--- src/rtl/spi_24b_txq_if.sv ---
// Purpose : bundles the write-side and spi_24b-side signals of the TX queue.
// Latency : n/a (signal bundle only).
// Backpres: write side sees full/overflow; serialiser side is spi_en/spi_done level handshake.
// Ports   : wr_en, wr_data, full, empty, count, overflow, busy (control side);
//           spi_en, spi_data_out, spi_done (serialiser side); timeout_err (status).
//           master = control logic + serialiser environment, slave = the queue itself.
interface spi_24b_txq_if #(
  parameter int DEPTH = 16
);
  localparam int CW = $clog2(DEPTH) + 1;

  logic          wr_en;
  logic [23:0]   wr_data;
  logic          full;
  logic          empty;
  logic [CW-1:0] count;
  logic          overflow;
  logic          busy;
  logic          spi_en;
  logic [23:0]   spi_data_out;
  logic          spi_done;
  logic          timeout_err;

  modport master (
    output wr_en, wr_data, spi_done,
    input  full, empty, count, overflow, busy, spi_en, spi_data_out, timeout_err
  );

  modport slave (
    input  wr_en, wr_data, spi_done,
    output full, empty, count, overflow, busy, spi_en, spi_data_out, timeout_err
  );
endinterface

--- src/rtl/spi_24b_txq.sv ---
// Purpose : 24-bit word queue + sequencer driving the spi_24b serialiser with an idle gap between words.
// Latency : write sampled at edge N -> spi_en=1 after edge N+1 (queue empty, FSM idle).
// Backpres: writes refused while full (sticky overflow); words held until spi_done.
// Ports   : clk, rst (sync, active-high); bus (spi_24b_txq_if.slave) carries the
//           write port, queue status, busy, spi_en/spi_data_out/spi_done and timeout_err.
// Config  : define SPI_TXQ_TIMEOUT_EN to enable the SEND watchdog (TIMEOUT_CYCLES);
//           otherwise timeout_err is tied 0 and SEND waits for spi_done indefinitely.
module spi_24b_txq #(
  parameter int DEPTH          = 16,
  parameter int GAP_CYCLES     = 4,
  parameter int TIMEOUT_CYCLES = 1024
) (
  input  logic          clk,
  input  logic          rst,
  spi_24b_txq_if.slave  bus
);
  localparam int AW = $clog2(DEPTH);
  localparam int CW = AW + 1;
  // Gap counter needs at least one bit even when GAP_CYCLES is 0 or 1.
  localparam int GW = (GAP_CYCLES > 1) ? $clog2(GAP_CYCLES) : 1;

  typedef enum logic [1:0] {IDLE, SEND, GAP} state_t;

  state_t        state;
  logic [23:0]   mem [DEPTH];
  logic [AW:0]   wr_ptr;   // MSB is the wrap bit
  logic [AW:0]   rd_ptr;
  logic [CW-1:0] count_q;
  logic [CW-1:0] count_nxt;
  logic          full_q;
  logic          empty_q;
  logic          overflow_q;
  logic          spi_en_q;
  logic [23:0]   data_q;
  logic [GW-1:0] gap_cnt;
  logic          push;
  logic          pop;
  logic          abort;

  // Refusal uses the registered full flag, so a same-cycle pop never frees a slot early.
  assign push = bus.wr_en && !full_q;
  assign pop  = (state == IDLE) && !empty_q;

  always_comb begin
    count_nxt = count_q;
    case ({push, pop})
      2'b10:   count_nxt = count_q + CW'(1);
      2'b01:   count_nxt = count_q - CW'(1);
      default: count_nxt = count_q;
    endcase
  end

  always_ff @(posedge clk) begin
    if (push) mem[wr_ptr[AW-1:0]] <= bus.wr_data;
  end

`ifdef SPI_TXQ_TIMEOUT_EN
  localparam int TW = $clog2(TIMEOUT_CYCLES + 1);
  logic [TW-1:0] wd_cnt;
  logic          timeout_q;

  // wd_cnt is 0 on the first SEND cycle, so the abort edge is TIMEOUT_CYCLES after spi_en rose.
  assign abort = (state == SEND) && !bus.spi_done && (wd_cnt == TW'(TIMEOUT_CYCLES - 1));

  always_ff @(posedge clk) begin
    if (rst) begin
      wd_cnt    <= '0;
      timeout_q <= 1'b0;
    end else begin
      wd_cnt <= (state == SEND) ? wd_cnt + TW'(1) : '0;
      if (abort) timeout_q <= 1'b1;
    end
  end

  assign bus.timeout_err = timeout_q;
`else
  localparam int unused_timeout_cycles = TIMEOUT_CYCLES;
  assign abort           = 1'b0;
  assign bus.timeout_err = 1'b0;
`endif

  always_ff @(posedge clk) begin
    if (rst) begin
      state      <= IDLE;
      wr_ptr     <= '0;
      rd_ptr     <= '0;
      count_q    <= '0;
      full_q     <= 1'b0;
      empty_q    <= 1'b1;
      overflow_q <= 1'b0;
      spi_en_q   <= 1'b0;
      data_q     <= '0;
      gap_cnt    <= '0;
    end else begin
      if (push) wr_ptr <= wr_ptr + 1'b1;
      if (pop)  rd_ptr <= rd_ptr + 1'b1;
      count_q <= count_nxt;
      full_q  <= (count_nxt == CW'(DEPTH));
      empty_q <= (count_nxt == '0);
      if (bus.wr_en && full_q) overflow_q <= 1'b1;

      case (state)
        IDLE: begin
          if (!empty_q) begin
            data_q   <= mem[rd_ptr[AW-1:0]];
            spi_en_q <= 1'b1;
            state    <= SEND;
          end
        end
        SEND: begin
          // A watchdog abort leaves the same way as a completed word; the word is simply dropped.
          if (bus.spi_done || abort) begin
            spi_en_q <= 1'b0;
            gap_cnt  <= '0;
            state    <= (GAP_CYCLES > 0) ? GAP : IDLE;
          end
        end
        GAP: begin
          if (gap_cnt == GW'(GAP_CYCLES - 1)) state <= IDLE;
          else                                gap_cnt <= gap_cnt + GW'(1);
        end
        default: state <= IDLE;
      endcase
    end
  end

  assign bus.full         = full_q;
  assign bus.empty        = empty_q;
  assign bus.count        = count_q;
  assign bus.overflow     = overflow_q;
  assign bus.spi_en       = spi_en_q;
  assign bus.spi_data_out = data_q;
  assign bus.busy         = (state != IDLE) || !empty_q;
endmodule
--- src/flat_wrapper.sv ---
// flat-port wrapper written by rule: the top's interface ports become plain ports
module spi_24b_txq_flat 
#(
  parameter int DEPTH          = 16,
  parameter int GAP_CYCLES     = 4,
  parameter int TIMEOUT_CYCLES = 1024
)
  (clk, rst, bus_wr_en, bus_wr_data, bus_spi_done, bus_full, bus_empty, bus_count, bus_overflow, bus_busy, bus_spi_en, bus_spi_data_out, bus_timeout_err);
  spi_24b_txq_if #(.DEPTH(DEPTH)) bus_i ();
  input  logic clk;
  input  logic rst;
  input wire logic [$bits(bus_i.wr_en)-1:0] bus_wr_en;
  input wire logic [$bits(bus_i.wr_data)-1:0] bus_wr_data;
  input wire logic [$bits(bus_i.spi_done)-1:0] bus_spi_done;
  output wire logic [$bits(bus_i.full)-1:0] bus_full;
  output wire logic [$bits(bus_i.empty)-1:0] bus_empty;
  output wire logic [$bits(bus_i.count)-1:0] bus_count;
  output wire logic [$bits(bus_i.overflow)-1:0] bus_overflow;
  output wire logic [$bits(bus_i.busy)-1:0] bus_busy;
  output wire logic [$bits(bus_i.spi_en)-1:0] bus_spi_en;
  output wire logic [$bits(bus_i.spi_data_out)-1:0] bus_spi_data_out;
  output wire logic [$bits(bus_i.timeout_err)-1:0] bus_timeout_err;
  assign bus_i.wr_en = bus_wr_en;
  assign bus_i.wr_data = bus_wr_data;
  assign bus_i.spi_done = bus_spi_done;
  assign bus_full = bus_i.full;
  assign bus_empty = bus_i.empty;
  assign bus_count = bus_i.count;
  assign bus_overflow = bus_i.overflow;
  assign bus_busy = bus_i.busy;
  assign bus_spi_en = bus_i.spi_en;
  assign bus_spi_data_out = bus_i.spi_data_out;
  assign bus_timeout_err = bus_i.timeout_err;
  spi_24b_txq #(.DEPTH(DEPTH), .GAP_CYCLES(GAP_CYCLES), .TIMEOUT_CYCLES(TIMEOUT_CYCLES)) u_core (.clk(clk), .rst(rst), .bus(bus_i));
endmodule
--- config.mk ---
export PLATFORM = asap7
export DESIGN_NAME = spi_24b_txq_flat
export DESIGN_NICKNAME = d
export VERILOG_FILES = /design/src/rtl/spi_24b_txq_if.sv /design/src/rtl/spi_24b_txq.sv /design/src/flat_wrapper.sv
export SDC_FILE = /design/constraint.sdc
export NUM_CORES = 1
export LEC_CHECK = 0
export ABC_CLOCK_PERIOD_IN_PS = 320
export BUFFER_PORTS_ARGS = -buffer_cell BUFx4_ASAP7_75t_R
export CORE_MARGIN = 1
export CORE_UTILIZATION = 40
export CORNER = BC
export DETAILED_ROUTE_END_ITERATION = 10
export GPL_TIMING_DRIVEN = 0
export SKIP_LAST_GASP = 1
export SLEW_MARGIN = 20
export SYNTH_ARGS = -nofsm -noshare
export SYNTH_HDL_FRONTEND = slang
export SYNTH_SLANG_ARGS = --single-unit
--- constraint.sdc ---
# times in ps, capacitances in fF
create_clock -name clk -period 320 [get_ports clk]
set_input_delay 32 -clock clk [delete_from_list [all_inputs] [get_ports clk]]
set_output_delay 32 -clock clk [all_outputs]
set_load 1 [all_outputs]
==> results.json, run 1 <==
{
  "cp.arrival_ps": 317,
  "reg2reg_to": "u_core.bus.spi_data_out[16]",
  "ys_warn_count": 1,
  "drc_errors": 0,
  "port_buffers": 60,
  "cts_sinks": 429,
  "hp-class": "primary input to register",
  "p_int_mw": 4.85,
  "grt_use_total_pct": 11.2,
  "finalHoldViolations": 0,
  "drt-initial-drc-count": 286,
  "htreeDepth": 1,
  "routedWlPerCell_um": 3.07,
  "timing.rr.start": "u_core.rd_ptr[0]",
  "yosysSeqAreaShare_pct": 44.5,
  "power_density_nw_per_um2": 23200,
  "crit_end": "u_core.bus.spi_data_out[16]",
  "comb_power_share_pct": 35.5,
  "synth_top_area_cell": "DFFHQNx1",
  "setup.worst_path.start_class": "register",
  "drtPass1Iterations": 4,
  "clk_pin_slew_ps": 19,
  "crit_slowest_cell": "DFFHQNx1",
  "max_stage_delay_ps": 46,
  "via_per_inst": 7.93,
  "holdBufCountCts": 56,
  "wirelength_um": 7860,
  "ir_drop_mv": 8.92,
  "grt_pass1_wl_um": 11100,
  "cts-resized-gates": 0,
  "synth_area_um2": 281,
  "tns_ps": 0,
  "synthesis.nets": 2191,
  "die_h_um": 28.5,
  "p_clk_share_pct": 22.0,
  "slew_viol_final": 0,
  "cp_cell_sequence": "INVx1 -> BUFx2 -> BUFx2 -> AO21x1 -> AOI221x1 -> AO221x1 -> OA211x2",
  "overflow": 0,
  "r2r_cells": 7,
  "rows": 97,
  "place_congestion": 0.631,
  "io_pins": 63,
  "yosys_register_bits": 429,
  "relSlewSlack_pct": 70.8,
  "ant_nets": 0,
  "sw_frac_of_total_pct": 32.3,
  "num_antenna_cells": 0,
  "vias": 20300,
  "postCtsSetupBuffers": 0,
  "drive_above_1_share_pct": 26.2,
  "cp-startpoint": "u_core.rd_ptr[0]",
  "cts_tree": "built",
  "synthTopCellsByArea": "DFFHQNx1, AO21x1, NOR2x1",
  "synth_cells": 2162,
  "fmax_mhz": 4000,
  "drv_cap": 0,
  "synthFlopType": "DFFHQNx1",
  "tightest_slew_ps": 93.5,
  "max-clock-path-buffers": 3,
  "ys_top_cells_by_count": "AO21x1, DFFHQNx1, NOR2x1",
  "numCtsBuffers": 23,
  "die_w_um": 28.5,
  "switching_power_mw": 2.31,
  "clock_latency_ps": 75,
  "syn_to_final_growth_pct": 9.74,
  "cp-end-kind": "register",
  "crit_path_frequent_cell": "BUFx2",
  "avgSynthCellArea_um2": 0.130,
  "fin_nets": 2332,
  "async_flop_share_pct": 0,
  "rsz0062_at_grt": "false",
  "crit_path_max_fanout": 10,
  "p_seq_share_pct": 42.4,
  "period_share_pct": 78.2,
  "path_class": "register to register",
  "clock_skew_ps": 8.35,
  "finalSetupViolations": 0,
  "fin_crit_ps": 250,
  "utilization_pct": 44.5,
  "grt_pass1_vias": 17700,
  "initial_core_util_pct": 40.6,
  "coreArea_um2": 693,
  "die_area_um2": 813,
  "status": "finished clean",
  "synth_top_area_share_pct": 44.5,
  "ys_types": 30,
  "synthMostInstantiatedCell": "AO21x1",
  "hpwl_um": 5690,
  "reg2reg_slack_ps": 70,
  "worst_ep_required_time_ps": 387,
  "grt_start_max_net_pins": 27,
  "root_buffer": "BUFx8",
  "power.leakage_nw": 199
}
## layout make-up
class,instances,area (µm²)
Fill cell,3487,385
Multi-Input combinational cell,1394,134
Sequential cell,429,125
Buffer,191,15.3
Timing Repair Buffer,116,10.2
Clock buffer,33,9.20
Tap cell,243,7.09
Inverter,147,6.47
Clock inverter,7,0.875
Tie cell,1,0.0437
## logic make-up after synthesis
family          Yosys count  share of synthesized area [%]
flops                   429                           44.5
xor+xnor                 10                          0.571
buf+inv                 338                           7.75
simple gates            689                           21.6
fa+ha+maj                 1                         0.0726
other cells               1                         0.0156
compound gates          694                           25.5
## sequential cells by signal, indices dropped and copies added (netlist names)
signal and cells:
u_core.bus.count 5, u_core.bus.empty 1, u_core.bus.full 1, u_core.bus.overflow 1, u_core.bus.spi_data_out 24, u_core.bus.spi_en 1
u_core.gap_cnt 2, u_core.mem 384, u_core.rd_ptr 4, u_core.state 2, u_core.wr_ptr 4
## power groups by stage
stage	registers, mW	clock network [mW]	logic, mW
CTS	3.04	1.59	2.53
detailed placement	3.12	0	2.50
finish	3.04	1.58	2.54
global placement	3.11	0	2.48
global route	3.06	1.64	2.63
floorplan	3.09	0	1.93
## layout by cell type (no fill, tap or decap), types with 7 or more instances in the layout
cell | Yosys | final
BUFx12 | 0 | 7
INVx1 | 145 | 145
BUFx4f | 6 | 7
NAND2x1 | 100 | 100
AOI221x1 | 48 | 48
AO221x1 | 24 | 24
AND2x2 | 119 | 119
BUFx2 | 128 | 185
BUFx4 | 0 | 60
OR3x1 | 55 | 55
BUFx3 | 52 | 52
XNOR2x2 | 10 | 10
AO21x1 | 487 | 487
OA211x2 | 122 | 122
BUFx16f | 0 | 20
AND3x1 | 16 | 16
NOR2x1 | 389 | 389
DFFHQNx1 | 429 | 429
## how the worst min path moves through the flow
stage / slack (ps) / cells past startpoint / to / from
4_1_cts: 5 / 4 / u_core.mem[0][7] / bus_wr_data[7]
6_report: 7 / 4 / u_core.mem[2][14] / bus_wr_data[14]
3_5_place_dp: 48 / 2 / u_core.mem[2][8] / u_core.mem[2][8]
2_1_floorplan: 36 / 1 / u_core.mem[2][10] / bus_wr_data[10]
3_3_place_gp: 48 / 2 / u_core.mem[10][0] / u_core.mem[10][0]
5_1_grt: 5 / 4 / u_core.mem[15][14] / bus_wr_data[14]
## routing by layer
layer,share of wire [%],routed length (µm),track usage [%]
M7,0,0,0
M4,9.9,778,2.48
M6,0.11,9,0
M2,40,3130,27.1
M5,2.4,185,1.72
M3,48,3760,22.9
## worst max-delay path, delay by kind of cell (launching register included)
kind / cells / cell delay [ps]
AOI/OAI and AO/OA: 4 / 96
buffers and inverters: 3 / 91
DFF: 1 / 46
## stage by stage
stage	total power, mW	hold WS, ps	cells	setup slack (ps)	area [µm²]
2_1_floorplan	5.02	35.6	2162	86.0	281
3_3_place_gp	5.60	48.1	2465	73.0	294
3_5_place_dp	5.61	47.9	2465	67.9	294
4_1_cts	7.16	5.49	2561	72.5	308
5_1_grt	7.33	4.94	2561	62.1	308
6_report	7.16	7.49	2561	69.8	308
No activity file was read; power rests on OpenSTA's default activity.
==> inputs of run 2 (changes only) <==
Settings changed: ABC_CLOCK_PERIOD_IN_PS 320 to 260.
Clock period 320 ps to 260 ps, I/O delays scaled along.
==> run 2 against run 1 <==
Net effect:
- combinational power is 24% higher
- first-iteration DRC count rose by 28%
- critical endpoint unchanged
- clock skew grew 0.86 ps
- design area is 0.21% higher
- sequential cell count stayed put
==> results.json, run 2 (synthesis results as in run 1) <==
{
  "status": "finished clean",
  "dp.cells": 2465,
  "mostFrequentLayoutCells": "AO21x1, DFFHQNx1, NOR2x1",
  "finalSetupViolations": 0,
  "drc_errors": 0,
  "tightest_slew_ps": 93.0,
  "vias": 20300,
  "drv_cap": 0,
  "coreArea_um2": 693,
  "setup.worst_path.start_class": "register",
  "final_cells": 2570,
  "clk_pin_slew_ps": 21,
  "power_density_nw_per_um2": 28500,
  "p_int_mw": 5.97,
  "hpwl_um": 5690,
  "root_buffer": "BUFx8",
  "m4_length_um": 756,
  "num_antenna_cells": 0,
  "syn_to_final_growth_pct": 9.97,
  "htreeDepth": 1,
  "wl_m3_um": 3780,
  "cts_tree": "built",
  "switching_power_mw": 2.85,
  "tns_ps": 0,
  "cp-startpoint": "u_core.rd_ptr[0]",
  "regArea_um2": 125,
  "largest_register_ff_count": 384,
  "hp-class": "primary input to register",
  "routedWlPerCell_um": 3.06,
  "drive_above_1_share_pct": 26.5,
  "fin_nets": 2341,
  "comb_power_share_pct": 35.6,
  "p_seq_share_pct": 42.4,
  "io_pins": 63,
  "stdcell_area_um2": 309,
  "worst_ep_required_time_ps": 327,
  "via_per_inst": 7.90,
  "max-clock-path-buffers": 3,
  "grt_pass1_vias": 17700,
  "ant_nets": 0,
  "rows": 97,
  "p_clk_share_pct": 22.0,
  "initial_core_util_pct": 40.6,
  "min_from": "bus_spi_done",
  "die_h_um": 28.5,
  "place_congestion": 0.631,
  "multi_input_area_um2": 134,
  "crit_path_max_fanout": 10,
  "port_buffers": 60,
  "clock_latency_ps": 74,
  "cts_sinks": 429,
  "power.leakage_nw": 200,
  "slew_viol_final": 0,
  "wl_m2_um": 3150,
  "finalHoldViolations": 0,
  "grt_pass1_wl_um": 11100,
  "period_share_pct": 97.0,
  "grt_start_max_net_pins": 27,
  "rsz0062_at_grt": "false",
  "overflow": 0,
  "relSlewSlack_pct": 70.9,
  "fmax_mhz": 3970,
  "drt-initial-drc-count": 367,
  "sw_frac_of_total_pct": 32.3,
  "num-fill-cells": 3491,
  "dpl_cell_area_um2": 294,
  "drtPass1Iterations": 5,
  "cp.arrival_ps": 319,
  "ir_drop_mv": 11.0,
  "postCtsSetupBuffers": 0,
  "numCtsBuffers": 23,
  "timing.rr.start": "u_core.rd_ptr[0]",
  "wirelength_um": 7860,
  "grt_use_total_pct": 11.2,
  "cp-end-kind": "register",
  "die_w_um": 28.5,
  "path_class": "register to register",
  "final_common_cell": "AO21x1",
  "fin_crit_ps": 252,
  "clock_skew_ps": 9.21,
  "die_area_um2": 813
}
## run 2: cell count changes in the layout (fill, tap and decap cells not counted), sizes merged
| cell | previous run | this run |
|---|---|---|
| BUF | 340 | 349 |
## run 2: final timing paths
check	to	slack [ps]	depth (start not counted)
worst min-delay path	u_core.state[0]	1	5
worst max-delay path	u_core.bus.spi_data_out[16]	8	7
worst min register to register	u_core.mem[2][8]	49	2
worst max register to register	u_core.bus.spi_data_out[16]	8	7
## run 2: timing repair
| item | in CTS | in global routing |
|---|---|---|
| gates resized for setup | 0 | 0 |
| endpoints found under the hold margin | 184 | 8 |
| endpoints found under the setup margin | 0 | 0 |
| hold buffers | 61 | 4 |
## run 2: per-stage QoR
step / util, % / total power, mW / hold WS [ps] / setup slack, ps
floorplan: - / 6.18 / 29.6 / 26.0
global placement: 42.5 / 6.89 / 45.6 / 13.0
detailed placement: 42.5 / 6.91 / 47.4 / 7.92
CTS: 44.6 / 8.81 / 0.0349 / 12.5
global route: 44.6 / 9.03 / 0.998 / 2.12
finish: 44.6 / 8.82 / 1.30 / 7.80
## run 2: power by group through the flow
stage / sequential (mW) / clock (mW) / combinational (mW)
final: 3.74 / 1.94 / 3.14
after global routing: 3.77 / 2.02 / 3.25
after CTS: 3.75 / 1.95 / 3.12
after detailed placement: 3.83 / 0 / 3.07
after global placement: 3.83 / 0 / 3.06
after floorplan: 3.80 / 0 / 2.37
## run 2: area by class of cell
cell class              count  area share [%]
tie cells                   1          0.0142
repair buffers            125            3.51
inverters                 147            2.09
well taps                 243            2.29
clock buffers              33            2.98
multi-input cells        1394            43.4
flip-flops and latches    429            40.5
clock inverters             7           0.283
plain buffers             191            4.95
## run 2: per-layer routing
metal  up-vias  track usage, %  share of wire, %
M1        7512               -                 -
M2       11400            27.1                40
M3        1251            22.9                48
M4         121            2.50               9.6
M5           2            1.72               2.3
M6           0               0                 0
M7           -               0                 0
## run 2: worst max-delay path: stages (launching register included)
cell      delay, ps
DFFHQNx1         46
INVx1            22
BUFx2            33
BUFx2            36
AO21x1           24
AOI221x1         13
AO221x1          31
OA211x2          29
==> inputs of run 3 (changes only) <==
Settings changed: BUFFER_PORTS_ARGS -buffer_cell BUFx4_ASAP7_75t_R to default, DONT_BUFFER_PORTS from default to 1.
==> run 3 against run 2 <==
Net effect:
- design area about the same
- largest power group unchanged
- critical path type unchanged
- first-iteration DRC count is 37% higher
- critical endpoint is now u_core.bus.full
- largest cell class unchanged
- non-clock buffer count up 30
- count of clock-buffer cells in the layout did not move
==> results.json, run 3 (synthesis results as in run 1) <==
{
  "status": "finished clean",
  "grt_pass1_wl_um": 11100,
  "cp-end-kind": "register",
  "num-fill-cells": 3500,
  "path_class": "register to register",
  "numCtsBuffers": 23,
  "place_congestion": 0.631,
  "relSlewSlack_pct": 72.4,
  "grt_start_max_net_pins": 26,
  "routedWlPerCell_um": 3.04,
  "hold_slack_ps": 0.852,
  "ant_nets": 0,
  "largest_register_ff_count": 384,
  "fmax_mhz": 3930,
  "tightest_slew_ps": 88.4,
  "max-clock-path-buffers": 3,
  "io_pins": 63,
  "overflow": 0,
  "die_area_um2": 813,
  "drt-initial-drc-count": 503,
  "drc_errors": 0,
  "power.leakage_nw": 199,
  "wirelength_um": 7920,
  "syn_to_final_growth_pct": 10.1,
  "cts_tree": "built",
  "ir_drop_mv": 11.3,
  "via_per_inst": 7.85,
  "crit_path_max_fanout": 6,
  "clk_pin_slew_ps": 18,
  "clock_latency_ps": 83,
  "power_density_nw_per_um2": 28400,
  "htreeDepth": 1,
  "grt_use_total_pct": 11.3,
  "hpwl_um": 5640,
  "initial_core_util_pct": 40.6,
  "rows": 97,
  "final_common_cell": "AO21x1",
  "port_buffers": 0,
  "period_share_pct": 98.0,
  "regArea_um2": 125,
  "die_w_um": 28.5,
  "finalHoldViolations": 0,
  "grt.m2_usage_pct": 27.2,
  "cp.arrival_ps": 319,
  "busiest_layer": "M2",
  "tns_ps": 0,
  "worst_ep_required_time_ps": 324,
  "slew_viol_final": 0,
  "fin_ws_ps": 5.24,
  "gr-usage-m4_pct": 2.85,
  "rsz0062_at_grt": "false",
  "coreArea_um2": 693,
  "setup.worst_path.start_class": "register",
  "drive_above_1_share_pct": 27.5,
  "multi_input_area_um2": 134,
  "grt_pass1_vias": 17500,
  "fin_nets": 2371,
  "cts_sinks": 429,
  "root_buffer": "BUFx8",
  "vias": 20400,
  "hp-class": "primary input to register",
  "finalSetupViolations": 0,
  "drv_cap": 0,
  "drtPass1Iterations": 5,
  "clock_skew_ps": 18.9,
  "post-place-ws_ps": 8.35,
  "cts-resized-gates": 0,
  "m3_usage_pct": 23.0,
  "fin_crit_ps": 255,
  "die_h_um": 28.5,
  "num_antenna_cells": 0,
  "mostFrequentLayoutCells": "AO21x1, DFFHQNx1, NOR2x1"
}
run 3: cell types whose count changed in the layout (fill, tap and decap cells not counted):
| cell | before | now |
|---|---|---|
| BUFx3 | 52 | 53 |
| BUFx4 | 60 | 0 |
| BUFx24 | 1 | 2 |
| BUFx4f | 7 | 9 |
| INVx8 | 0 | 2 |
| CKINVDCx10 | 1 | 0 |
| INVx6 | 2 | 0 |
| INVx5 | 0 | 3 |
| BUFx2 | 194 | 284 |
| BUFx12 | 7 | 3 |
run 3: through the flow:
stage	utilization, %	total power, mW	instances	cell area [µm²]
5_1_grt	44.6	9.00	2602	309
3_5_place_dp	41.6	6.73	2405	288
4_1_cts	44.6	8.77	2600	309
6_report	44.6	8.79	2602	309
2_1_floorplan	-	6.18	2162	281
3_3_place_gp	41.6	6.71	2405	288
run 3: timing repair:
item / in CTS / in global routing
setup buffers: 0 / 1
endpoints found under the setup margin: 0 / 1
hold endpoints to repair: 395 / 3
hold buffers: 153 / 1
run 3: per-layer routing:
| metal | wire (µm) | vias to the layer above |
|---|---|---|
| M7 | 0 | - |
| M6 | 0 | 0 |
| M5 | 174 | 0 |
| M4 | 812 | 122 |
| M3 | 3790 | 1261 |
| M2 | 3130 | 11500 |
| M1 | - | 7574 |
run 3: cell type report:
type                            count  area share (%)
Multi-Input combinational cell   1394            43.4
Inverter                          147            2.09
Clock inverter                      9           0.287
Buffer                            191            4.95
Tap cell                          243            2.29
Tie cell                            1          0.0141
Clock buffer                       33            2.91
Timing Repair Buffer              155            3.66
Sequential cell                   429            40.4
run 3: power by group:
part / switching [mW] / total, mW / internal, mW
Combinational: 1.58 / 3.11 / 1.53
Sequential: 0.356 / 3.74 / 3.39
Clock: 0.932 / 1.94 / 1.01
run 3: worst max-delay path, stage by stage, from the launching register on:
cell and delay [ps]:
DFFHQNx1 54, AND3x1 26, AND2x2 21, FAx1 33, INVx1 15, OR3x1 26
NAND3x1 17, AO32x1 26, AND4x1 23
run 3: path summary, 6_finish.rpt:
| path | start | end | slack (ps) | cells after the start |
|---|---|---|---|---|
| max reg2reg | u_core.state[0] | u_core.bus.full | 5 | 8 |
| max | u_core.state[0] | u_core.bus.full | 5 | 8 |
| min | bus_wr_data[0] | u_core.mem[13][0] | 0.9 | 5 |
| min reg2reg | u_core.mem[10][0] | u_core.mem[10][0] | 49 | 2 |
